**config.mk**
```make
export PLATFORM = ihp-sg13g2
export DESIGN_NAME = max7219_receiver
export DESIGN_NICKNAME = d
export VERILOG_FILES = /design/src/rtl/max7219_receiver.sv
export SDC_FILE = /design/constraint.sdc
export NUM_CORES = 1
export LEC_CHECK = 0
export BUFFER_PORTS_ARGS = -buffer_cell sg13g2_buf_2
export CAP_MARGIN = 20
export CORE_ASPECT_RATIO = 0.5
export CORE_MARGIN = 22
export CORE_UTILIZATION = 40
export CTS_CLUSTER_DIAMETER = 100
export DETAILED_ROUTE_END_ITERATION = 12
export PLACE_DENSITY = 0.65
export SKIP_CTS_REPAIR_TIMING = 1
export SLEW_MARGIN = 5
export SYNTH_ARGS = -nofsm -noshare
export SYNTH_HDL_FRONTEND = slang
export SYNTH_SLANG_ARGS = --single-unit
```
**constraint.sdc**
```tcl
create_clock -name clk -period 1.6 [get_ports clk]
set_clock_uncertainty 0.05 [all_clocks]
set_input_delay 0.16 -clock clk [delete_from_list [all_inputs] [get_ports clk]]
set_output_delay 0.16 -clock clk [all_outputs]
set_load 0.01 [all_outputs]
```
**src/rtl/max7219_receiver.sv**
```systemverilog
// Far-end receiver for the MAX7219 serial link: synchronises DIN/CS/SCLK,
// deserialises 16-bit frames and keeps a shadow copy of the display registers.
module max7219_receiver #(
  parameter int SYNC_STAGES = 2
) (
  input  logic        clk,
  input  logic        rst_n,
  input  logic        DIN,
  input  logic        CS,
  input  logic        SCLK,
  input  logic [2:0]  row_sel,
  output logic [7:0]  row_data,
  output logic        reg_wr_valid,
  output logic [3:0]  reg_addr,
  output logic [7:0]  reg_data,
  output logic        frame_err,
  output logic [7:0]  decode_mode,
  output logic [3:0]  intensity,
  output logic [2:0]  scan_limit,
  output logic        shutdown,
  output logic        display_test,
  output logic [15:0] frame_count
);

  // [SYNC_STAGES-1] is the synchronised value, [SYNC_STAGES] the history flop
  logic [SYNC_STAGES:0] din_sr, cs_sr, sclk_sr;

  always_ff @(posedge clk or negedge rst_n) begin
    if (!rst_n) begin
      din_sr  <= '0;
      cs_sr   <= '1;
      sclk_sr <= '0;
    end else begin
      din_sr  <= {din_sr[SYNC_STAGES-1:0], DIN};
      cs_sr   <= {cs_sr[SYNC_STAGES-1:0], CS};
      sclk_sr <= {sclk_sr[SYNC_STAGES-1:0], SCLK};
    end
  end

  logic din_s, cs_s, cs_rise, cs_fall, sclk_rise;

  assign din_s     = din_sr[SYNC_STAGES-1];
  assign cs_s      = cs_sr[SYNC_STAGES-1];
  assign cs_rise   = cs_s & ~cs_sr[SYNC_STAGES];
  assign cs_fall   = ~cs_s & cs_sr[SYNC_STAGES];
  assign sclk_rise = sclk_sr[SYNC_STAGES-1] & ~sclk_sr[SYNC_STAGES] & ~cs_s;

  // Only the low 12 bits of a frame reach the decoder, so the top nibble is never stored
  logic [11:0] shift;
  logic [4:0]  bit_cnt;
  logic        accept, too_short, too_long;
  logic [3:0]  addr_m1;
  logic [7:0]  digit [8];

  assign accept    = cs_rise && (bit_cnt >= 5'd16);
  assign too_short = cs_rise && (bit_cnt < 5'd16);
  assign too_long  = cs_rise && (bit_cnt > 5'd16);
  assign addr_m1   = shift[11:8] - 4'd1;

  always_ff @(posedge clk or negedge rst_n) begin
    if (!rst_n) begin
      shift   <= '0;
      bit_cnt <= '0;
    end else if (cs_rise) begin
      bit_cnt <= bit_cnt;
    end else if (cs_fall) begin
      bit_cnt <= '0;
    end else if (sclk_rise) begin
      shift <= {shift[10:0], din_s};
      if (bit_cnt != 5'd31)
        bit_cnt <= bit_cnt + 5'd1;
    end
  end

  always_ff @(posedge clk or negedge rst_n) begin
    if (!rst_n) begin
      reg_wr_valid <= 1'b0;
      frame_err    <= 1'b0;
      reg_addr     <= '0;
      reg_data     <= '0;
      frame_count  <= '0;
      decode_mode  <= '0;
      intensity    <= '0;
      scan_limit   <= '0;
      shutdown     <= 1'b1;
      display_test <= 1'b0;
      for (int i = 0; i < 8; i++)
        digit[i] <= '0;
    end else begin
      reg_wr_valid <= accept;
      frame_err    <= too_short | too_long;
      if (accept) begin
        reg_addr    <= shift[11:8];
        reg_data    <= shift[7:0];
        frame_count <= frame_count + 16'd1;
        case (shift[11:8])
          4'h1, 4'h2, 4'h3, 4'h4,
          4'h5, 4'h6, 4'h7, 4'h8: digit[addr_m1[2:0]] <= shift[7:0];
          4'h9:    decode_mode  <= shift[7:0];
          4'hA:    intensity    <= shift[3:0];
          4'hB:    scan_limit   <= shift[2:0];
          4'hC:    shutdown     <= ~shift[0];
          4'hF:    display_test <= shift[0];
          default: ;
        endcase
      end
    end
  end

  // Read sees the pre-write value when the same row is written on this edge
  always_ff @(posedge clk or negedge rst_n) begin
    if (!rst_n)
      row_data <= '0;
    else
      row_data <= digit[row_sel];
  end

endmodule

```
==> results.md, run 1 <==
- The Metal4 wire length is 40 um.
- TritonCTS built the clock tree.
- Setup repair after global routing left no endpoint under its margin.
- No sink is reached through more buffers than the 3 on the longest clock path.
- The most used flip-flop cell after synthesis is sg13g2_dfrbpq_1.
- The filler cell count is ~1.4k.
- During placement, the flow inserted port buffers numbering 62.
- The number of instances in the synthesized netlist is 400.
- The clock period could shrink to about 1.3 ns.
- The number of vias per cell after detailed routing is 6.20.
- Static timing analysis puts the maximum clock frequency at between 0.7 and 0.8 GHz.
- The total I/O pin count is 63.
- The routed wire length per instance is between 30 and 40 um.
- The number of max-fanout violations in the final report is 1.
- For this run, global-route usage on Metal2 was measured as 0.134.
- The initial antenna violation count came to 0.
- The number of pins with negative max-slew slack in the final report is 0.
- The static leakage power is 0.937 uW.
- The mapped netlist covers 11100 um2.
- For this run, global-route usage on Metal4 was measured as 0.
- Setup violations remaining at the end of the flow were counted as 0.
- The detailed-route DRC error count is 0.
- The tool flagged a number of max-cap violations equal to 0.
- The initialized floorplan defines 30 standard-cell rows.
- The overall die height is 162 um.
- The data required time at the worst endpoint is about 1.8 ns.
- The detail route stage leaves a number of antenna-violating nets equal to 0.
- The synthesis-to-finish area growth is 20.4%.
- The count of final hold-check violations is 0.
- The overall global routing resource usage is 0.0536.
- Of the synthesized area, sequential elements account for 0.638.
- In this run the clock root is driven by a sg13g2_buf_8.
- When the netlist entered floorplanning its net count stood at 408.
- In this run the tightest slew margin relative to its limit is 0.885.
- The number of synthesis warnings is 1.
- The global-route wire length before repair is 27700 um.
- The fraction of Metal3 tracks used by global routing is 0.0852.
- The final layout contains routed wiring with a total length of 17700 um.
- The power per standard cell area is between 700 and 800 nW/um2.
- Clock-pin slew was measured on the worst setup and hold paths at 0.03 ns.
- The Metal2 wire length is 10100 um.
- The clock latency of the later-clocked register in the worst-skew pair is 0.36 ns.
- The number of unique standard cell types used by synthesis is 30.
- The violation count after the first detailed-route iteration is between 90 and 100.
- The routed layout has about 3.4k vias.
- Hold is met by 0.0811 ns.
- Of the cells placed in the final design, the portion with a size suffix greater than 1 is 0.239.
- The global routing stage identified its most utilized layer as Metal2.
- Entering global routing, the biggest net connects 17 pins.
- The weighted congestion at the end of routability-driven global placement is roughly 0.47.
- The share of the cycle needed by the critical path after routing is 0.810.
- The number of antenna diodes is 0.
- In this run the worst path has a maximum fanout of 8.
- The data arrival time of the worst path is 1.49 ns.
- The number of global-route vias before repair is 3907.
- The final reports fail on fanout limit.
- The capturing element type of the critical path is a register.
- The wire length on Metal3 is roughly 7600 um.
- Registers take 7050 um2.
- The slowest library cell on the worst path is sg13g2_nor2_2.
- Dividing the synthesized area by the synthesized cell count gives 27.6 um2.
- After routing, the total negative slack on setup checks comes to 0 ns.
- For this design, the sink count on the clock tree is ~140.
- The number of storage elements in the synthesis netlist is 144.
- Tap insertion was completed with 0 tapcells.
- For this run the aggregate overflow at the end of global routing stands at 0.
- The path type of the worst min-delay path is input pin to register.
- The standard cell core area is around 27000 um2.
- The CTS buffer count is 49.
- The clock tree synthesis step divided the H-tree into 5 levels.
- Walking the worst path, the cells encountered are nor2b_2, nand4_1, nor2_2, mux2_1.
- For this run, the slowest stage of the critical path takes just over 0.3 ns.
- The floorplan step set the die width to 279 um.
- The run finished, with violations left.
- The critical path in this run is classified as register to register.
- The actual transition at the worst max-transition pin is about 0.29 ns.
- The multi-input combinational cells in the finished layout cover a total of 3550 um2.
- The total half-perimeter wirelength after legalization and detailed placement is 12300 um.
- VDD sags by at most 5.14 mV.
- The layout net count is 546.
- The die covers 45100 um2.
- STA classifies the critical path startpoint as a register.
- For this configuration, the core starts out at a cell density of 0.415.
- Before antenna repair, the detailed router went through 4 iterations.
==> critical path: cells and delay by family (launching register included) <==
family | cells | cell delay, ns
multiplexers | 1 | 0.23
flip-flops | 1 | 0.21
AND/OR/NAND/NOR | 3 | 0.69
==> power by group <==
group / switching, uW / internal (uW) / total, uW
clock: 1270 / 2990 / 4260
sequential: 56.1 / 4940 / 5000
combinational: 139 / 105 / 244
==> registers in the layout (all words and copies together) (netlist names), 2 cells and up <==
signal,count
digit,64
frame_count,16
shift,12
decode_mode,8
reg_data,8
row_data,8
bit_cnt,5
intensity,4
reg_addr,4
cs_sr,3
scan_limit,3
sclk_sr,3
din_sr,2
==> area by class of cell <==
type | count | area share
inverters | 7 | 0.00504
repair buffers | 122 | 0.0788
clock buffers | 49 | 0.113
flip-flops and latches | 144 | 0.530
clock inverters | 16 | 0.00654
multi-input cells | 214 | 0.267
==> cell families (layout without fill, tap and decap cells) <==
| group | count (synthesis) | after routing | synth area share |
|---|---|---|---|
| AND/OR/NAND/NOR | 65 | 65 | 0.0581 |
| flip-flops | 144 | 144 | 0.638 |
| AO/OA/AOI/OAI | 7 | 7 | 0.00624 |
| XOR/XNOR | 16 | 16 | 0.0210 |
| buffers and inverters | 42 | 194 | 0.0409 |
| multiplexers | 126 | 126 | 0.236 |
==> placed cells by master (no fill, tap or decap), types with 3 or more instances in the layout <==
cell type and instances:
sg13g2_dfrbpq_1 144, sg13g2_mux2_1 110, sg13g2_buf_2 71, sg13g2_buf_1 47, sg13g2_buf_8 33, sg13g2_inv_1 22
sg13g2_mux4_1 16, sg13g2_buf_16 16, sg13g2_nand2_1 14, sg13g2_xnor2_1 13, sg13g2_nor2_2 7, sg13g2_nor3_1 6
sg13g2_nor4_1 5, sg13g2_nand4_1 5, sg13g2_nand3_1 5, sg13g2_nor2_1 4, sg13g2_and3_1 4, sg13g2_nand2b_1 3
sg13g2_o21ai_1 3, sg13g2_a21oi_1 3, sg13g2_xor2_1 3, sg13g2_dlygate4sd3_1 3
==> cell usage after synthesis, types with 5 or more instances <==
cell / n / area [um2]
sg13g2_dfrbpq_1: 144 / 7050
sg13g2_mux2_1: 110 / 2000
sg13g2_mux4_1: 16 / 610
sg13g2_buf_1: 15 / 109
sg13g2_nand2_1: 14 / 102
sg13g2_xnor2_1: 13 / 189
sg13g2_buf_2: 11 / 99.8
sg13g2_nor2_2: 7 / 76.2
sg13g2_inv_1: 6 / 32.7
sg13g2_nor3_1: 6 / 54.4
sg13g2_buf_8: 5 / 118
sg13g2_nand3_1: 5 / 45.4
sg13g2_nand4_1: 5 / 54.4
sg13g2_nor4_1: 5 / 54.4
==> final timing paths <==
path	start	endpoint	slack, ns	depth (start not counted)
setup / recovery	cs_sr[2]$_DFF_PN1_	decode_mode[6]$_DFFE_PN0P_	0.30	4
hold / removal	row_sel[1]	row_data[3]$_DFF_PN0_	0.08	2
setup reg to reg	cs_sr[2]$_DFF_PN1_	decode_mode[6]$_DFFE_PN0P_	0.30	4
hold reg to reg	din_sr[0]$_DFF_PN0_	din_sr[1]$_DFF_PN0_	0.14	0
max in group asynchronous	rst_n	reg_data[1]$_DFFE_PN0P_	0.96	3
min in group asynchronous	rst_n	bit_cnt[2]$_DFFE_PN0P_	0.19	2
==> metrics by stage <==
step / instance area, um2 / utilization / instances / total power (uW) / worst slack (ns)
finish: 13300 / 0.500 / 552 / 9500 / 0.305
global route: 13300 / 0.500 / 552 / 9760 / 0.188
CTS: 13300 / 0.498 / 549 / 9560 / 0.284
detailed placement: 11700 / 0.438 / 484 / 5280 / 0.281
global placement: 11700 / 0.438 / 484 / 5280 / 0.296
floorplan: 11100 / - / 400 / 5160 / 0.456
==> metal layers <==
layer   part of all wire  vias to the layer above
Metal1                 -                     1842
Metal2              0.57                     1571
Metal4            0.0023                        0
Metal5                 0                        -
Metal3              0.43                        9
No activity file was read; power rests on OpenSTA's default activity.
==> run 2: changes to the inputs <==
==> constraint.sdc (replaced) <==
create_clock -name clk -period 1.3 [get_ports clk]
set_clock_uncertainty 0.05 [all_clocks]
set_input_delay 0.13 -clock clk [delete_from_list [all_inputs] [get_ports clk]]
set_output_delay 0.13 -clock clk [all_outputs]
set_load 0.01 [all_outputs]
==> results.md, run 2 (synthesized netlist as in run 1, its figures left out) <==
- The maximum number of pins on one net before global-route repair was 17 (unchanged).
- The largest incremental delay on the critical path is 0.21 ns (-0.10 ns).
- The synthesis-to-finish area growth is 22.9%.
- The starting density of the core is 0.415 (unchanged).
- The capturing point of the worst reg2reg path is digit[43]$_DFFE_PN0P_.
- The number of buffer and inverter instances along the worst setup path is 2 (+2).
- The x dimension of the die is 279 um (unchanged).
- The actual transition at the worst max-transition pin is 0.272 ns (-0.0173 ns).
- The total I/O pin count came to 63 (unchanged).
- The kind of launch point of the worst setup path is a register.
- The depth of the most critical reg-to-reg path is 5 (+1).
- The total of buffers placed on input and output ports came to 62 (unchanged).
- The number of flip-flops in the largest register is 64 (unchanged).
- The H-tree depth reported by CTS was 5 (unchanged).
- The tightest min-delay check is of the input pin to register type.
- The global route total overflow is 0 (unchanged).
- The kind of cell adding the most delay to the critical path is buffers and inverters.
- The final number of setup-violating endpoints is 0 (unchanged).
- The remaining number of nets flagged by the antenna check after routing was 0 (unchanged).
- The combined flip-flop and latch cell area came to 7050 um2 (unchanged).
- The filler cell count was 1389 (-0.64%).
- The number of global-route vias before repair is 3928 (+0.54%).
- The die footprint came to 45100 um2 (unchanged).
- The number of antenna diodes is 0 (unchanged).
- The initial antenna violation count came to 0 (unchanged).
- The ratio of cells with drive above 1 in the final layout is 0.254 (+0.0148).
- The data arrival time of the worst path is 1.40 ns (-0.09 ns).
- The final reports fail on fanout limit.
- The number of placement rows is 30 (unchanged).
- The share of the cycle needed by the critical path after routing came to 0.930 (+0.121).
- The CTS tree is done.
- The sum of routed wire length over all layers came to 17800 um (+0.41%).
- The via count came to 3484 (+1.8%).
- The register-to-register path setup slack is 0.09 ns (-0.21 ns).
- The library cells used most frequently in the layout, excluding fill and tap cells, are sg13g2_dfrbpq_1, sg13g2_mux2_1, sg13g2_buf_2.
- The power per standard cell area came to 861 nW/um2 (+21%).
- The worst supply voltage drop on vdd is 12.7 mV (+150%).
- The CTS clock-pin slew for the worst setup and hold paths is 0.03 ns (about the same).
- The flow ran to the end, but the final reports show violations.
- Setup repair after global routing could not meet its margin everywhere.
- The critical path is of the register to register type.
- The maximum fanout along the worst path came to 8 (unchanged).
- The number of well taps is 0 (unchanged).
- The most flop-heavy register is digit.
- The count of final hold-check violations is 0 (unchanged).
- Traced cell by cell, the critical path runs through nand3b_1, buf_1, nor4_1, buf_2, mux2_1.
- The number of max-fanout violations in the final report was 1 (unchanged).
- The standard cell core area is 26600 um2 (unchanged).
- The total half-perimeter wirelength after legalization and detailed placement is 12500 um (+1.5%).
- The multi-input gate area in the final layout is 3560 um2 (+0.31%).
- The global-route wire length before repair was 27700 um (+0.26%).
- The capturing element type of the critical path is a register.
- The instance count on the critical path is 5 (+1).
- The overall global routing resource usage is 0.0535 (about the same).
- The weighted congestion at the end of routability-driven global placement is 0.474 (about the same).
- The worst reg2reg path startpoint is cs_sr[2]$_DFF_PN1_.
- The maximum clock path buffer count is 3 (unchanged).
- The number of pins with negative max-slew slack in the final report is 0 (unchanged).
- The static leakage power is 0.924 uW (-1.5%).
- The CTS buffer count is 49 (unchanged).
- The power consumption came to 11700 uW (+23%).
- The CTS sink count came to 144 (unchanged).
- The layout net count is 565 (+3.5%).
- The data required time at the worst endpoint is 1.49 ns (-0.30 ns).
- The number of vias per cell after detailed routing came to 6.10 (-1.6%).
- In the final layout, the registers with the most flip-flops are digit: 64 flops, frame_count: 16 flops, shift: 12 flops.
- The maximum clock frequency came to 0.827 GHz (+7.1%).
- The clock latency of the later-clocked register in the worst-skew pair is 0.37 ns (about the same).
- The slowest library cell on the worst path is sg13g2_buf_2.
- The overall die height is 162 um (unchanged).
- The tree is rooted in a sg13g2_buf_8.
- The violation count after the first detailed-route iteration is 151 (+54%).
- Leaving out fill and tap cells, the most frequent cell in the layout is sg13g2_dfrbpq_1.
- The worst-case headroom to the max-slew limit came to 0.892 (+0.00690).
- The detailed-routing iteration count for the pre-antenna-repair pass is 4 (unchanged).
- The end point of the critical path is digit[43]$_DFFE_PN0P_.
- The count of max-cap constraint violations is 0 (unchanged).
- The time the worst path needs with I/O delays and setup is 1.21 ns (-0.0859 ns).
- In this run the worst setup path begins at cs_sr[2]$_DFF_PN1_.
- The hold slack is 0.0442 ns (-0.0369 ns).
- The routed wire length per instance is 31.1 um (-2.9%).
- The detailed-route DRC error count is 0 (unchanged).
## run 2: cell types whose count changed in the layout (fill, tap and decap cells not counted), moves of 2 or more
cell          previous run  this run
sg13g2_buf_2            71        73
sg13g2_buf_1            47        54
sg13g2_buf_8            33        39
sg13g2_buf_4             1         4
## run 2: layer usage
metal / track usage / up-vias / wire length, um
Metal1: - / 1893 / -
Metal2: 0.136 / 1576 / 10400
Metal3: 0.0841 / 15 / 7300
Metal4: 0 / 0 / 75
Metal5: 0 / - / 0
## run 2: how the worst min path moves through the flow
stage | start | to | slack, ns | depth (start not counted)
5_1_grt | row_sel[1] | row_data[4]$_DFF_PN0_ | 0.02 | 2
6_report | row_sel[1] | row_data[4]$_DFF_PN0_ | 0.04 | 2
2_1_floorplan | DIN | din_sr[0]$_DFF_PN0_ | 0.11 | 0
3_3_place_gp | din_sr[0]$_DFF_PN0_ | din_sr[1]$_DFF_PN0_ | 0.14 | 0
3_5_place_dp | sclk_sr[0]$_DFF_PN0_ | sclk_sr[1]$_DFF_PN0_ | 0.14 | 0
4_1_cts | SCLK | sclk_sr[0]$_DFF_PN0_ | -0.22 | 1
## run 2: area by class of cell
class / instances / area share
multi-input combinational: 214 / 0.262
sequential: 144 / 0.519
timing repair buffer: 141 / 0.0970
inverter: 7 / 0.00494
clock inverter: 16 / 0.00641
clock buffer: 49 / 0.111
## run 2: per-stage QoR
stage,setup TNS (ns),setup slack [ns],utilization,instances,cell area [um2]
after floorplan,0,0.156,-,400,11100
after global placement,0,0.0940,0.446,498,11900
after detailed placement,0,0.0451,0.446,498,11900
after CTS,0,0.0322,0.506,563,13500
after global routing,-0.0655,-0.0168,0.511,571,13600
final,0,0.0906,0.511,571,13600
## run 2: power breakdown
group | internal [uW] | switching [uW] | total (uW)
clock | 3680 | 1550 | 5230
sequential | 6090 | 62.2 | 6150
combinational | 139 | 183 | 322
total | 9900 | 1800 | 11700
## run 2: worst register-to-register path: cells and delay by family (launching register included)
kind	cells	stage delay (ns)
DFF	1	0.20
buffers and inverters	2	0.35
muxes	1	0.19
and+or+nand+nor	2	0.30
==> run 3: changes to the inputs <==
--- a/config.mk
+++ b/config.mk
@@ -9,10 +9,10 @@
 export CAP_MARGIN = 20
 export CORE_ASPECT_RATIO = 0.5
 export CORE_MARGIN = 22
-export CORE_UTILIZATION = 40
+export CORE_UTILIZATION = 58
 export CTS_CLUSTER_DIAMETER = 100
 export DETAILED_ROUTE_END_ITERATION = 12
-export PLACE_DENSITY = 0.65
+export PLACE_DENSITY = 0.87
 export SKIP_CTS_REPAIR_TIMING = 1
 export SLEW_MARGIN = 5
 export SYNTH_ARGS = -nofsm -noshare
==> results.md, run 3 (synthesized netlist as in run 1, its figures left out) <==
- The starting density of the core is 0.600 (+0.185).
- The commonest non-fill, non-tap cell in the layout is sg13g2_dfrbpq_1.
- The detailed-routing iteration count for the pre-antenna-repair pass came to 4 (unchanged).
- In this run the top signal layer used is Metal4.
- The maximum clock frequency is 0.811 GHz (-1.9%).
- The total of buffers placed on input and output ports was 62 (unchanged).
- The overall die height is 142 um (-12%).
- The worst hold path belongs to the class input pin to register.
- The CTS tree is done.
- The detailed-route DRC error count was 0 (unchanged).
- The path with the worst hold slack has its endpoint at row_data[5]$_DFF_PN0_.
- The number of vias per cell after detailed routing is 6.50 (+6.6%).
- The launching instance or port of the critical path is cs_sr[2]$_DFF_PN1_.
- The standard cell core area is 18400 um2 (-31%).
- The overall global routing resource usage is 0.0756 (+0.0221).
- The CTS clock-pin slew for the worst setup and hold paths came to 0.02 ns (about the same).
- The number of global-route vias before repair is 4091 (+4.1%).
- The violation count after the first detailed-route iteration is 216 (+43%).
- The worst supply voltage drop on vdd was 6.78 mV (-46%).
- The library cells used most frequently in the layout, excluding fill and tap cells, are sg13g2_dfrbpq_1, sg13g2_mux2_1, sg13g2_buf_2.
- The start-to-end type of the worst setup path is register to register.
- The total half-perimeter wirelength after legalization and detailed placement was 12500 um (-0.16%).
- The proportion of power drawn by flip-flops and latches was 0.523 (-0.002).
- The global route total overflow was 0 (unchanged).
- The remaining number of nets flagged by the antenna check after routing is 0 (unchanged).
- The share of the cycle needed by the critical path after routing is 0.948 (+0.0181).
- The maximum number of pins on one net before global-route repair came to 17 (unchanged).
- The final number of setup-violating endpoints is 0 (unchanged).
- The number of max-fanout violations in the final report is 1 (unchanged).
- The clock latency of the later-clocked register in the worst-skew pair was 0.36 ns (about the same).
- The area growth from synthesis to layout is 21.9%.
- The number of placement rows came to 25 (-17%).
- The capturing element type of the critical path is a register.
- The switching power total is 1870 uW (+4.0%).
- The CTS buffer count was 49 (unchanged).
- The worst register-to-register path ends at digit[6]$_DFFE_PN0P_.
- Setup repair after global routing left no endpoint under its margin.
- The power per standard cell area is 874 nW/um2 (+1.5%).
- The Metal4 wire length is 268 um (+260%).
- The hold slack is 0.0483 ns (+0.00411 ns).
- The via count was 3636 (+4.4%).
- The fraction of power spent switching nets is 0.159 (+0.00523).
- The Metal2 wire length is 11000 um (+5.7%).
- The maximum clock path buffer count came to 3 (unchanged).
- The kind of cell adding the most delay to the critical path is simple AND/OR/NAND/NOR gates.
- The slowest library cell on the worst path is sg13g2_dfrbpq_1.
- The actual transition at the worst max-transition pin is 0.260 ns (-0.0117 ns).
- The final reports fail on fanout limit.
- The worst reg2reg path startpoint is cs_sr[2]$_DFF_PN1_.
- The die footprint is 33900 um2 (-25%).
- The x dimension of the die came to 239 um (-14%).
- In this run the most critical hold path is launched from row_sel[1].
- The number of buffer and inverter instances along the worst setup path is 2 (unchanged).
- The data arrival time of the worst path is 1.43 ns (+0.03 ns).
- The static leakage power is 0.432 uW (-53%).
- The register-to-register path setup slack is 0.07 ns (-0.02 ns).
- The internal cell power is 9900 uW (about the same).
- The worst-case headroom to the max-slew limit was 0.896 (+0.00467).
- The global-route wire length before repair is 29300 um (+5.6%).
- The depth of the most critical reg-to-reg path is 6 (+1).
- The number of pins with negative max-slew slack in the final report is 0 (unchanged).
- The power share of the clock group is 0.450 (+0.003).
- The sum of routed wire length over all layers was 19300 um (+8.6%).
- The number of flip-flops in the largest register is 64 (unchanged).
- The number of antenna diodes is 0 (unchanged).
- The critical path goes through nor2b_2, nand4_1, buf_1, nor3_2, buf_4, mux2_1.
- The wire length on Metal3 is 8050 um (+10%).
- The count of final hold-check violations came to 0 (unchanged).
- The number of cells on the worst hold path is 2 (unchanged).
- The maximum fanout along the worst path came to 8 (unchanged).
- The time the worst path needs with I/O delays and setup is 1.23 ns (+0.0235 ns).
- The CTS sink count was 144 (unchanged).
- The data required time at the worst endpoint is 1.49 ns (about the same).
- The filler cell count is 676 (-51%).
- The number of well taps is 0 (unchanged).
- The total I/O pin count is 63 (unchanged).
- The layout net count is 553 (-2.1%).
- The largest incremental delay on the critical path was 0.20 ns (about the same).
- The routed wire length per instance is 34.5 um (+11%).
- The share of total power in combinational logic is 0.027 (about the same).
- The kind of launch point of the worst setup path is a register.
- The initial antenna violation count came to 0 (unchanged).
- The weighted congestion at the end of routability-driven global placement is 0.496 (+4.7%).
- The largest registers in the layout are digit: 64 flops, frame_count: 16 flops, shift: 12 flops.
- CTS placed an instance of sg13g2_buf_8 at the clock tree root.
- The ratio of cells with drive above 1 in the final layout is 0.261 (+0.00724).
- The final-layout setup total negative slack is 0 ns (unchanged).
- More flip-flops sit in one register than any other, and that register is digit.
- The count of max-cap constraint violations came to 0 (unchanged).
- The flow ran to the end, but the final reports show violations.
- The H-tree depth reported by CTS was 5 (unchanged).
-- run 3: power by group through the flow --
| stage | Clock (uW) | Combinational, uW | Sequential [uW] |
|---|---|---|---|
| 6_report | 5300 | 318 | 6150 |
| 5_1_grt | 5530 | 341 | 6160 |
| 4_1_cts | 5310 | 308 | 6160 |
| 3_5_place_dp | 0 | 303 | 6200 |
| 3_3_place_gp | 0 | 297 | 6200 |
| 2_1_floorplan | 0 | 192 | 6160 |
-- run 3: worst max path at each step --
stage,endpoint,slack [ns],depth (start not counted)
6_report,digit[6]$_DFFE_PN0P_,0.07,6
2_1_floorplan,digit[32]$_DFFE_PN0P_,0.16,7
3_5_place_dp,frame_count[11]$_DFFE_PN0P_,0.06,7
4_1_cts,digit[51]$_DFFE_PN0P_,0.004,5
5_1_grt,digit[3]$_DFFE_PN0P_,0.005,6
3_3_place_gp,frame_count[11]$_DFFE_PN0P_,0.10,7
-- run 3: final cells by class --
type | count | area, um2 | share of cell area
Timing Repair Buffer | 129 | 1210 | 0.0896
Clock buffer | 49 | 1500 | 0.112
Inverter | 7 | 67.1 | 0.00498
Clock inverter | 16 | 87.1 | 0.00646
Sequential cell | 144 | 7050 | 0.524
Multi-Input combinational cell | 214 | 3550 | 0.264
-- run 3: metrics by stage --
stage / util / cells / instance area (um2) / setup WS, ns / total power [uW]
5_1_grt: 0.732 / 559 / 13500 / 0.00539 / 12000
3_5_place_dp: 0.641 / 490 / 11800 / 0.0569 / 6510
6_report: 0.732 / 559 / 13500 / 0.0671 / 11800
3_3_place_gp: 0.640 / 488 / 11800 / 0.104 / 6500
4_1_cts: 0.728 / 555 / 13400 / 0.00421 / 11800
2_1_floorplan: - / 400 / 11100 / 0.156 / 6350
-- run 3: metal layers --
| layer | vias up | GRT usage |
|---|---|---|
| Metal4 | 0 | 0 |
| Metal3 | 44 | 0.117 |
| Metal1 | 1863 | - |
| Metal2 | 1729 | 0.195 |
| Metal5 | - | 0 |
